[src/rtl/ctrl_pkg.sv]
// Shared encodings for the multicycle control path: FSM states, opcodes,
// PC next-value select and write-back select.
package ctrl_pkg;

    typedef enum logic [2:0] {
        S_FETCH  = 3'd0,
        S_DECODE = 3'd1,
        S_EXEC   = 3'd2,
        S_MEM    = 3'd3,
        S_WB     = 3'd4,
        S_FAULT  = 3'd5
    } state_e;

    typedef enum logic [1:0] {
        PC_PLUS4  = 2'b00,
        PC_BRANCH = 2'b01,
        PC_JAL    = 2'b10,
        PC_JALR   = 2'b11
    } pcsrc_e;

    typedef enum logic [1:0] {
        WB_ALU = 2'b00,
        WB_MEM = 2'b01,
        WB_PC4 = 2'b10
    } wb_sel_e;

    localparam logic [6:0] OP_R      = 7'b0110011;
    localparam logic [6:0] OP_IMM    = 7'b0010011;
    localparam logic [6:0] OP_LOAD   = 7'b0000011;
    localparam logic [6:0] OP_STORE  = 7'b0100011;
    localparam logic [6:0] OP_BRANCH = 7'b1100011;
    localparam logic [6:0] OP_JAL    = 7'b1101111;
    localparam logic [6:0] OP_JALR   = 7'b1100111;
    localparam logic [6:0] OP_LUI    = 7'b0110111;
    localparam logic [6:0] OP_AUIPC  = 7'b0010111;
    localparam logic [6:0] OP_FENCE  = 7'b0001111;
    localparam logic [6:0] OP_SYSTEM = 7'b1110011;

    typedef struct packed {
        logic legal;
        logic is_load;
        logic is_store;
        logic is_branch;
        logic is_jal;
        logic is_jalr;
        logic is_fence;
    } op_class_t;

endpackage

[src/rtl/ctrl_decode.sv]
// Opcode classifier. SYSTEM and anything unlisted come out with legal=0.
module ctrl_decode
    import ctrl_pkg::*;
(
    input  logic [6:0] opcode,
    output op_class_t  cls
);

    always_comb begin
        cls = '0;
        case (opcode)
            OP_R, OP_IMM, OP_LUI, OP_AUIPC: cls.legal = 1'b1;
            OP_LOAD:   begin cls.legal = 1'b1; cls.is_load   = 1'b1; end
            OP_STORE:  begin cls.legal = 1'b1; cls.is_store  = 1'b1; end
            OP_BRANCH: begin cls.legal = 1'b1; cls.is_branch = 1'b1; end
            OP_JAL:    begin cls.legal = 1'b1; cls.is_jal    = 1'b1; end
            OP_JALR:   begin cls.legal = 1'b1; cls.is_jalr   = 1'b1; end
            OP_FENCE:  begin cls.legal = 1'b1; cls.is_fence  = 1'b1; end
            default:   ;
        endcase
    end

endmodule

[src/rtl/control_fsm.sv]
// Multicycle control FSM: FETCH/DECODE/EXEC/MEM/WB with a memory-wait
// timeout and an absorbing FAULT state.
module control_fsm
    import ctrl_pkg::*;
#(
    parameter int TMO_W = 4
) (
    input  logic       clk,
    input  logic       rst_n,
    input  logic [6:0] opcode,
    input  logic       branch_taken,
    input  logic       mem_ready,
    output logic       mem_req,
    output logic       mem_we,
    output logic       addr_sel,
    output logic       ir_write,
    output logic       pc_write,
    output logic [1:0] pcsrc,
    output logic       reg_write,
    output logic [1:0] wb_sel,
    output logic [2:0] state,
    output logic       fault
);

    localparam logic [TMO_W-1:0] TMO_MAX = '1;

    state_e           state_q, state_d;
    logic [TMO_W-1:0] tmo_q, tmo_d, tmo_inc;
    logic             tmo_expired;
    op_class_t        cls;

    ctrl_decode u_decode (
        .opcode (opcode),
        .cls    (cls)
    );

    always_ff @(posedge clk or negedge rst_n) begin
        if (!rst_n) begin
            state_q <= S_FETCH;
            tmo_q   <= '0;
        end else begin
            state_q <= state_d;
            tmo_q   <= tmo_d;
        end
    end

    // A wait cycle that would push the counter to all-ones faults instead,
    // so at most 2^TMO_W-1 request cycles are spent per transfer.
    assign tmo_inc     = tmo_q + TMO_W'(1);
    assign tmo_expired = (tmo_inc == TMO_MAX);

    always_comb begin
        state_d   = state_q;
        tmo_d     = tmo_q;
        mem_req   = 1'b0;
        mem_we    = 1'b0;
        addr_sel  = 1'b0;
        ir_write  = 1'b0;
        pc_write  = 1'b0;
        pcsrc     = PC_PLUS4;
        reg_write = 1'b0;
        wb_sel    = WB_ALU;

        case (state_q)
            S_FETCH: begin
                mem_req = 1'b1;
                if (mem_ready) begin
                    ir_write = 1'b1;
                    state_d  = S_DECODE;
                end else if (tmo_expired) begin
                    state_d = S_FAULT;
                end else begin
                    tmo_d = tmo_inc;
                end
            end
            S_DECODE: state_d = cls.legal ? S_EXEC : S_FAULT;
            S_EXEC: begin
                if (!cls.legal) begin
                    state_d = S_FAULT;
                end else if (cls.is_branch || cls.is_fence) begin
                    pc_write = 1'b1;
                    pcsrc    = (cls.is_branch && branch_taken) ? PC_BRANCH : PC_PLUS4;
                    state_d  = S_FETCH;
                end else if (cls.is_load || cls.is_store) begin
                    state_d = S_MEM;
                end else begin
                    state_d = S_WB;
                end
            end
            S_MEM: begin
                mem_req  = 1'b1;
                addr_sel = 1'b1;
                mem_we   = cls.is_store;
                if (mem_ready) begin
                    pc_write = cls.is_store;
                    state_d  = cls.is_store ? S_FETCH : S_WB;
                end else if (tmo_expired) begin
                    state_d = S_FAULT;
                end else begin
                    tmo_d = tmo_inc;
                end
            end
            S_WB: begin
                reg_write = 1'b1;
                pc_write  = 1'b1;
                wb_sel    = cls.is_load ? WB_MEM :
                            (cls.is_jal || cls.is_jalr) ? WB_PC4 : WB_ALU;
                pcsrc     = cls.is_jal ? PC_JAL : cls.is_jalr ? PC_JALR : PC_PLUS4;
                state_d   = S_FETCH;
            end
            S_FAULT: ;
            default: state_d = S_FAULT;
        endcase

        if (state_d != state_q) tmo_d = '0;

        // Reset drops every request/enable at once, abandoning any write.
        if (!rst_n) begin
            mem_req   = 1'b0;
            mem_we    = 1'b0;
            ir_write  = 1'b0;
            pc_write  = 1'b0;
            reg_write = 1'b0;
        end
    end

    assign state = state_q;
    assign fault = (state_q == S_FAULT);

endmodule

[config.mk]
export PLATFORM = ihp-sg13g2
export DESIGN_NAME = control_fsm
export DESIGN_NICKNAME = d
export VERILOG_FILES = /design/src/rtl/ctrl_pkg.sv /design/src/rtl/ctrl_decode.sv /design/src/rtl/control_fsm.sv
export SDC_FILE = /design/constraint.sdc
export NUM_CORES = 1
export LEC_CHECK = 0
export BUFFER_PORTS_ARGS = -buffer_cell sg13g2_buf_2
export CORE_AREA = 25 25 88 91
export DETAILED_ROUTE_END_ITERATION = 10
export DIE_AREA = 0 0 113 116
export PLACE_DENSITY = 0.66
export SLEW_MARGIN = 20
export SYNTH_ARGS = -nofsm -noshare
export SYNTH_HDL_FRONTEND = slang
export SYNTH_HIERARCHICAL = 1
export SYNTH_SLANG_ARGS = --single-unit
[constraint.sdc]
create_clock -name clk -period 1.5 [get_ports clk]
set_input_delay 0.075 -clock clk [delete_from_list [all_inputs] [get_ports clk]]
set_output_delay 0.075 -clock clk [all_outputs]
set_load 0.01 [all_outputs]
==> results of run 1 <==
## power by group
part | switching [uW] | internal, uW
combinational | 196 | 162
sequential | 48.8 | 326
clock | 41.3 | 41.4
total | 286 | 528
## routing by layer
metal | vias to the layer above | global-route usage, %
Metal4 | 2 | 0
Metal3 | 29 | 5.57
Metal2 | 416 | 10.3
Metal5 | - | 0
Metal1 | 489 | -
## layout by cell type, fill, tap and decap left out, drive strengths merged
cell	netlist	routed
buf	4	37
nor2	14	14
o21ai	12	12
nand2	11	11
nor2b	9	9
inv	7	8
nor3	8	8
dfrbpq	7	7
and2	6	6
nor4	6	6
nand2b	5	5
or2	4	4
a21oi	4	4
nand3b	4	4
a21o	3	3
a221oi	3	3
nand3	3	3
xor2	3	3
a22oi	2	2
nand4	2	2
mux2	1	1
and3	1	1
## cell families after synthesis
family | count (synthesis) | share of synthesized area [%]
AOI/OAI and AO/OA | 24 | 17.3
xor gates and xnor gates | 3 | 3.03
buffers and inverters | 11 | 7.08
DFF | 7 | 23.9
muxes | 1 | 1.26
and+or+nand+nor | 73 | 47.4
## state kept, by name, summed over array words and instances (netlist names)
name	cells
state	3
tmo_q	4
## worst register-to-register path, delay by kind of cell (launching register included)
kind / cells / stage delay (ns)
and+or+nand+nor: 3 / 0.35
AOI/OAI and AO/OA: 2 / 0.29
DFF: 1 / 0.26
buffers and inverters: 1 / 0.17
## final cells by class
cell class | count | area share, %
Multi-Input combinational cell | 101 | 58.1
Clock inverter | 1 | 0.319
Clock buffer | 3 | 1.60
Sequential cell | 7 | 20.1
Timing Repair Buffer | 34 | 17.6
Inverter | 7 | 2.24
## worst max path at each step
stage | startpoint | to | cells past startpoint | slack [ns]
3_5_place_dp | opcode[4] | tmo_q[1] | 9 | 0.02
4_1_cts | opcode[4] | tmo_q[1] | 9 | 0.17
6_report | opcode[3] | pcsrc[0] | 9 | 0.21
2_1_floorplan | opcode[3] | tmo_q[1] | 8 | 0.26
3_3_place_gp | opcode[4] | tmo_q[1] | 9 | 0.07
5_1_grt | opcode[3] | pcsrc[0] | 9 | 0.05
## what timing repair did
action | 4_1_cts | 5_1_grt
endpoints found under the hold margin | 0 | 0
endpoints found under the setup margin | 0 | 1
setup buffers | 0 | 2
## through the flow
| step | std cells | hold WS, ns | setup WS (ns) | utilization [%] | area (um^2) |
|---|---|---|---|---|---|
| 2_1_floorplan | 119 | 0.172 | 0.256 | - | 1440 |
| 3_3_place_gp | 147 | 0.325 | 0.0743 | 41.1 | 1650 |
| 5_1_grt | 153 | 0.294 | 0.0491 | 42.5 | 1700 |
| 6_report | 153 | 0.287 | 0.208 | 42.5 | 1700 |
| 3_5_place_dp | 147 | 0.338 | 0.0214 | 41.1 | 1650 |
| 4_1_cts | 151 | 0.276 | 0.172 | 41.9 | 1680 |
==> results.py, run 1 <==
metrics = {
    "power": {
        "totalPowerFinal_uw": 815,
        "p_leak_uw": 0.145,
        "p_per_area_nw_per_um2": 478,
        "ir_drop_mv": 0.849,
    },
    "drt": {
        "antenna_left": 0,
        "drt_wl_total_um": 3590,
        "firstDrtPassIters": 4,
        "vias": 936,
        "wire_per_inst_um": 23.5,
        "vias_per_cell": 6.12,
        "drc": 0,
        "drt-initial-drc-count": 73,
        "wl_metal4_um": 98,
        "wl_metal2_um": 1970,
        "route.metal3.wl_um": 1520,
        "dr.max_layer_used": "Metal5",
    },
    "clocking": {
        "path_clk_slew_ns": 0.04,
        "cts_root_buf": "buf_2",
        "cts_resized": 0,
        "clk_path_buf_depth": 2,
        "cts_buffers": 3,
        "ctsHtreeMaxLevel": 1,
        "clock-sinks": 7,
        "cts_tree": "done",
        "postCtsHoldBufs": 0,
        "insertion_delay_ns": 0.15,
    },
    "floorplan": {
        "row_count": 17,
        "die-height_um": 116,
        "boundaryPins": 25,
        "start_util_pct": 35.8,
        "core_area_um2": 4010,
        "fp.dieW_um": 113,
        "dieArea_um2": 13100,
        "taps": 0,
    },
    "setup_path": {
        "crit_path_top_delay_cell": "nor4_1",
        "path_buf_inv": 3,
        "rrSetupSlack_ns": 0.30,
        "path_max_fanout": 6,
        "critPathKind": "in -> out",
        "endpoint_kind": "output port",
        "critPathMaxStageDelay_ns": 0.20,
        "worst_ep_required_time_ns": 1.42,
        "timing.rr.end": "tmo_q[1]",
        "start_kind": "input port",
        "arrival_ns": 1.22,
        "crit_path_cell_trace": "buf_2 -> nor2b_1 -> nor3_1 -> nor4_1 -> buf_1 -> nor2b_1 -> nand4_1 -> a21oi_1 -> buf_2",
        "reg2reg_depth": 6,
        "critPathTopFamily": "simple AND/OR/NAND/NOR gates",
        "r2r_start": "state[1]",
    },
    "finish": {
        "nFillCells": 278,
        "drive_above_1_share_pct": 22.2,
        "final_nets": 165,
        "n_antenna_cell": 0,
        "seqCellArea_um2": 343,
        "multiInputGateArea_um2": 991,
        "syn_to_final_growth_pct": 18.7,
    },
    "synth": {
        "yosys-top-cells-count": "nor2_1 (13), o21ai_1 (12), nand2_1 (11)",
        "synth_top_area_share_pct": 23.9,
        "synth_most_common_cell": "nor2_1",
        "yosys_warnings": 4,
        "syn_area_per_cell_um2": 12.1,
        "syn_inst": 119,
        "yosys-top-cells-area": "dfrbpq_1 (24%), o21ai_1 (7.6%), nor2_1 (6.6%), nand2_1 (5.6%), nor2b_1 (5.1%)",
        "ys_types": 29,
        "synth_seq_area_share_pct": 23.9,
        "synth-seq-cells": 7,
        "synthFlopType": "dfrbpq_1",
        "yosysTopAreaCell": "dfrbpq_1",
        "synth_nets": 130,
        "netlist_area_um2": 1440,
    },
    "worst_hold_path": {
        "hp-start": "mem_ready",
        "min_path_type": "in -> reg",
        "whs_endpoint": "state[2]",
        "min_path_cells": 4,
    },
    "sta": {
        "slew_viol_final": 0,
        "period_minus_slack_ns": 1.29,
        "tightest_slew_ns": 0.227,
        "fanout_violations": 0,
        "slew_headroom_pct": 90.9,
        "post-route-period-util_pct": 86.2,
        "setup_violations": 0,
        "setup-tns-final_ns": 0,
        "final.setup_skew_ns": 0.000571,
        "final-hold-violation-count": 0,
        "rsz0062_at_grt": "no",
        "fmax_ghz": 0.774,
    },
    "job": {
        "maxCapViolations": 0,
    },
    "grt": {
        "grt_pass1_wl_um": 5770,
        "grt_max_degree": 9,
        "antenna_found_initial": 0,
        "grt_pass1_vias": 900,
        "overflow": 0,
        "track_usage_pct": 3.85,
    },
    "placed_design": {
        "io_buffers": 24,
        "dp_hpwl_um": 3070,
        "globalplace.congestion": 0.515,
    },
    "run_status": {
        "status": "complete, no violations",
    },
}
Power figures use the tool's default switching activity.
==> run 2, diff against run 1 <==
--- a/config.mk
+++ b/config.mk
@@ -7,2 +7,3 @@
 export LEC_CHECK = 0
+export ABC_AREA = 1
 export BUFFER_PORTS_ARGS = -buffer_cell sg13g2_buf_2
@@ -11,3 +12,4 @@
 export DIE_AREA = 0 0 113 116
-export PLACE_DENSITY = 0.66
+export MAX_ROUTING_LAYER = Metal4
+export PLACE_DENSITY = 0.64
 export SLEW_MARGIN = 20
--- a/constraint.sdc
+++ b/constraint.sdc
@@ -3,2 +3,2 @@
 set_output_delay 0.075 -clock clk [all_outputs]
-set_load 0.01 [all_outputs]
+set_load 0.05 [all_outputs]
==> results.py, run 2 <==
metrics = {
    "drt": {
        "vias_per_cell": 5.27,
        "wl_metal4_um": 46,
        "drt-initial-drc-count": 55,
        "wire_per_inst_um": 19.5,
        "vias": 828,
        "firstDrtPassIters": 4,
        "antenna_left": 0,
        "wl_metal2_um": 1680,
        "dr.max_layer_used": "Metal4",
        "drc": 0,
        "drt_wl_total_um": 3050,
        "route.metal3.wl_um": 1330,
    },
    "setup_path": {
        "arrival_ns": 1.31,
        "critPathTopFamily": "simple AND/OR/NAND/NOR gates",
        "endpoint_kind": "register",
        "critPathMaxStageDelay_ns": 0.17,
        "crit_top_cell": "nand2_1",
        "path_buf_inv": 5,
        "start_kind": "input port",
        "crit_path_top_delay_cell": "nand3_1",
        "crit_path_cell_trace": "buf_2 -> nand2_2 -> inv_2 -> nand3_1 -> a21oi_1 -> nor2_1 -> nand2_1 -> inv_1 -> nor2_1 -> inv_1 -> nand2_1 -> nand2_1 -> nor2b_1 -> nand3_1 -> nand2_1 -> inv_2 -> nor3_2",
        "path_max_fanout": 4,
        "worst_ep_required_time_ns": 1.52,
        "critPathKind": "in -> reg",
    },
    "synth": {
        "synth_top_area_share_pct": 25.2,
        "synth_compound_area_share_pct": 7.88,
        "yosys-top-cells-count": "nand2_1 (26), nor2_1 (19), inv_1 (17)",
        "synth_most_common_cell": "nand2_1",
        "ys_types": 22,
        "syn_inst": 128,
        "syn_area_per_cell_um2": 10.6,
        "synth-seq-cells": 7,
        "synth_comb_area_leader": "simple AND/OR/NAND/NOR gates",
        "synthFlopType": "dfrbpq_1",
        "synth_mux_area_share_pct": 0,
        "yosysTopAreaCell": "dfrbpq_1",
        "netlist_area_um2": 1360,
        "synthXorXnorAreaFrac_pct": 1.07,
        "synth-simple-area-share_pct": 53.4,
        "yosys-top-cells-area": "dfrbpq_1 (25%), nand2_1 (14%), nor2_1 (10%), inv_1 (6.8%), nand3_1 (6.7%)",
        "synth_seq_area_share_pct": 25.2,
        "synth_nets": 139,
        "yosys_warnings": 4,
    },
    "grt": {
        "overflow": 0,
        "grt_max_degree": 8,
        "track_usage_pct": 4.46,
        "grt_pass1_wl_um": 4830,
        "antenna_found_initial": 0,
        "grt_pass1_vias": 838,
    },
    "finish": {
        "final_common_cell": "buf_2",
        "syn_to_final_growth_pct": 19.9,
        "drive_above_1_share_pct": 29.3,
        "nFillCells": 280,
        "largest_register": "tmo_q",
        "fin_util_pct": 40.6,
        "final_nets": 169,
        "largest_register_ffs": 4,
        "n_antenna_cell": 0,
        "mostFrequentLayoutCells": "buf_2 (27), nand2_1 (26), nor2_1 (19)",
    },
    "sta": {
        "hold_ws_ns": 0.210,
        "tightest_slew_ns": 0.245,
        "final-hold-violation-count": 0,
        "post-route-period-util_pct": 85.5,
        "slew_viol_final": 0,
        "fmax_ghz": 0.780,
        "final.setup_skew_ns": 0.00146,
        "fanout_violations": 0,
        "period_minus_slack_ns": 1.28,
        "slew_headroom_pct": 90.2,
        "setup_violations": 0,
    },
    "clocking": {
        "ctsHtreeMaxLevel": 1,
        "cts_root_buf": "buf_2",
        "postCtsHoldBufs": 0,
        "clk_path_buf_depth": 2,
        "clock-sinks": 7,
        "insertion_delay_ns": 0.15,
        "cts_buffers": 3,
        "path_clk_slew_ns": 0.04,
        "cts_tree": "done",
        "cts_resized": 0,
        "post-cts-setup-buffers": 0,
    },
    "placed_design": {
        "dp_hpwl_um": 2680,
        "io_buffers": 24,
        "globalplace.congestion": 0.609,
    },
    "power": {
        "pwr-share-seq_pct": 41.0,
        "totalPowerFinal_uw": 893,
        "p_comb_share_pct": 49.8,
        "clock_power_share_pct": 9.2,
        "p_per_area_nw_per_um2": 548,
        "ir_drop_mv": 3.25,
        "p_switching_uw": 389,
        "p_leak_uw": 0.153,
        "netSwitchingFraction_pct": 43.6,
        "intPower_uw": 504,
    },
    "floorplan": {
        "core_area_um2": 4010,
        "taps": 0,
        "row_count": 17,
        "dieArea_um2": 13100,
        "die-height_um": 116,
        "boundaryPins": 25,
        "fp.dieW_um": 113,
        "start_util_pct": 33.9,
    },
    "job": {
        "maxCapViolations": 0,
    },
    "run_status": {
        "status": "complete, no violations",
    },
    "worst_hold_path": {
        "min_path_type": "in -> reg",
    },
}
run 2: cell count changes after synthesis, moves of 5 or more:
cell     previous run  this run
inv_1               7        17
nand3_1             3        10
nand2_1            11        26
inv_2               0         5
nor2_1             13        19
o21ai_1            12         5
run 2: path summary, 6_finish.rpt:
check,from,end,slack [ns],cells after the start
setup / recovery,opcode[0],tmo_q[2],0.22,17
hold / removal,mem_ready,state[1],0.21,4
setup reg to reg,state[2],tmo_q[2],0.34,9
hold reg to reg,tmo_q[0],tmo_q[0],0.35,2
max in group asynchronous,rst_n,tmo_q[2],1.13,2
min in group asynchronous,rst_n,state[0],0.35,2
run 2: layout make-up:
type | instances | area (um^2) | area share (%)
Clock inverter | 1 | 5.44 | 0.334
Timing Repair Buffer | 25 | 225 | 13.8
Multi-Input combinational cell | 96 | 858 | 52.7
Clock buffer | 3 | 27.2 | 1.67
Inverter | 25 | 171 | 10.5
Sequential cell | 7 | 343 | 21.0
run 2: metal layers:
| metal | GRT usage [%] | up-vias |
|---|---|---|
| Metal4 | 0 | 0 |
| Metal5 | - | - |
| Metal2 | 8.26 | 352 |
| Metal1 | - | 459 |
| Metal3 | 4.98 | 17 |
run 2: through the flow:
stage	TNS, ns	std cells	instance area, um^2	setup WS [ns]
final	0	157	1630	0.218
after floorplan	0	128	1360	0.0427
after global placement	0	153	1590	0.0767
after detailed placement	0	153	1590	0.0467
after CTS	0	157	1620	0.198
after global routing	-0.0100	157	1630	-0.0100
run 2: power groups by stage:
stage | Sequential (uW) | Clock [uW] | Combinational [uW]
4_1_cts | 367 | 82.8 | 448
3_5_place_dp | 369 | 0 | 447
6_report | 366 | 82.0 | 445
3_3_place_gp | 369 | 0 | 442
2_1_floorplan | 396 | 0 | 301
5_1_grt | 374 | 89.1 | 489
run 2: kinds of logic after synthesis:
family / Yosys count
buf+inv: 25
compound gates: 11
xor+xnor: 1
flops: 7
simple gates: 84
run 2: worst min-delay path, stage by stage:
cell and delay (ns):
buf_2 0.08, nor2_2 0.05, nand2_2 0.04, nand3b_1 0.08
==> run 3, diff against run 2 <==
Settings changed: CORE_AREA 25 25 88 91 to 20 20 83 86, DIE_AREA 0 0 113 116 to 0 0 103 106.
==> results.py, run 3 (synthesis results as in run 2) <==
metrics = {
    "run_status": {
        "status": "complete, no violations",
    },
    "finish": {
        "syn_to_final_growth_pct": 19.1,
        "final_cells": 157,
        "final_common_cell": "buf_2",
        "mostFrequentLayoutCells": "buf_2 (27), nand2_1 (26), nor2_1 (19)",
        "n_antenna_cell": 0,
        "largest_register": "tmo_q",
        "final_nets": 169,
        "largest_register_ffs": 4,
        "drive_above_1_share_pct": 28.7,
        "final_cell_area_um2": 1620,
    },
    "setup_path": {
        "start_kind": "input port",
        "path_depth": 15,
        "crit_top_cell": "nor2_1",
        "r2r_start": "state[2]",
        "critPathTopFamily": "simple AND/OR/NAND/NOR gates",
        "arrival_ns": 1.30,
        "crit_path_top_delay_cell": "nor4_1",
        "critPathKind": "in -> reg",
        "critPathMaxStageDelay_ns": 0.27,
        "crit_path_cell_trace": "buf_2 -> nand2_2 -> inv_2 -> nand3_1 -> nor4_1 -> nor2_1 -> nor2b_1 -> nor2_1 -> nand2_1 -> nand2_1 -> nor2_1 -> nor2b_1 -> nor2_2 -> inv_2 -> nor3_2",
        "path_buf_inv": 3,
        "worst_ep_required_time_ns": 1.52,
        "reg2reg_depth": 9,
        "rrSetupSlack_ns": 0.34,
        "timing.rr.end": "tmo_q[3]",
        "path_max_fanout": 4,
        "endpoint_kind": "register",
    },
    "clocking": {
        "clk_path_buf_depth": 2,
        "cts_buffers": 3,
        "clock-sinks": 7,
        "postCtsHoldBufs": 0,
        "cts_root_buf": "buf_2",
        "post-cts-setup-buffers": 0,
        "ctsHtreeMaxLevel": 1,
        "path_clk_slew_ns": 0.04,
        "cts_tree": "done",
        "cts_resized": 0,
        "insertion_delay_ns": 0.15,
    },
    "worst_hold_path": {
        "min_path_cells": 4,
        "hp-start": "mem_ready",
        "min_path_type": "in -> reg",
        "whs_endpoint": "state[1]",
    },
    "floorplan": {
        "core_area_um2": 3770,
        "die-height_um": 106,
        "row_count": 16,
        "start_util_pct": 36.0,
        "boundaryPins": 25,
        "fp.dieW_um": 103,
        "dieArea_um2": 10900,
        "taps": 0,
    },
    "drt": {
        "drt_wl_total_um": 2860,
        "vias": 813,
        "antenna_left": 0,
        "drc": 0,
        "firstDrtPassIters": 4,
        "vias_per_cell": 5.18,
        "wire_per_inst_um": 18.2,
        "drt-initial-drc-count": 34,
    },
    "placed_design": {
        "io_buffers": 24,
        "dp_hpwl_um": 2500,
        "place_area_um2": 1590,
        "dp_cells": 153,
        "globalplace.congestion": 0.660,
    },
    "grt": {
        "antenna_found_initial": 0,
        "grt_pass1_wl_um": 4830,
        "use_metal4_pct": 0,
        "track_usage_pct": 5.43,
        "grt_max_degree": 8,
        "grt_use_metal2_pct": 9.56,
        "metal3_usage_pct": 6.35,
        "overflow": 0,
        "grt_pass1_vias": 854,
        "busiest_layer": "Metal2",
    },
    "sta": {
        "slew_headroom_pct": 88.0,
        "final-hold-violation-count": 0,
        "slew_viol_final": 0,
        "period_minus_slack_ns": 1.28,
        "fanout_violations": 0,
        "setup_violations": 0,
        "post-route-period-util_pct": 85.6,
        "hold_ws_ns": 0.220,
        "rsz0062_at_grt": "no",
        "final.setup_skew_ns": 0.00247,
        "tightest_slew_ns": 0.301,
        "setup-tns-final_ns": 0,
        "fmax_ghz": 0.779,
    },
    "power": {
        "ir_drop_mv": 2.51,
        "p_leak_uw": 0.139,
        "totalPowerFinal_uw": 891,
        "p_per_area_nw_per_um2": 551,
    },
    "job": {
        "maxCapViolations": 0,
    },
}
==> run 3: changes by cell type in the layout (fill, tap and decap cells not counted) <==
cell	before	now
nor4_1	0	1
nor4_2	1	0
==> run 3: power by group <==
part / switching (uW) / total, uW / internal, uW
clock network: 38.3 / 79.8 / 41.3
logic: 298 / 444 / 145
registers: 50.6 / 368 / 317
==> run 3: worst reg2reg max path, delay by kind of cell, from the launching register on <==
kind          cells  stage delay (ns)
simple gates      7             0.65
buf+inv           2             0.10
flops             1             0.28
==> run 3: cell type report <==
class | instances | area [um^2]
Timing Repair Buffer | 25 | 225
Clock inverter | 1 | 5.44
Inverter | 25 | 171
Sequential cell | 7 | 343
Clock buffer | 3 | 27.2
Fill cell | 259 | 2160
Multi-Input combinational cell | 96 | 847
==> run 3: worst max path at each step <==
stage          endpoint      start
2_1_floorplan  pc_write   state[1]
6_report       tmo_q[3]  opcode[0]
4_1_cts        tmo_q[3]  opcode[0]
3_5_place_dp   tmo_q[2]  opcode[0]
5_1_grt        tmo_q[3]  opcode[0]
3_3_place_gp   tmo_q[2]  opcode[0]
==> run 3: routing by layer <==
metal / part of all wire, % / vias to the layer above / wire (um)
Metal1: - / 457 / -
Metal2: 51 / 346 / 1470
Metal3: 48 / 10 / 1360
Metal4: 1.2 / 0 / 34
Metal5: 0 / - / 0
==> run 3: stage by stage <==
stage                     utilization (%)  worst slack, ns
after floorplan                         -           0.0427
after global placement               42.0           0.0959
after detailed placement             42.0           0.0642
after CTS                            42.9            0.219
after global routing                 42.9           0.0320
final                                42.9            0.216
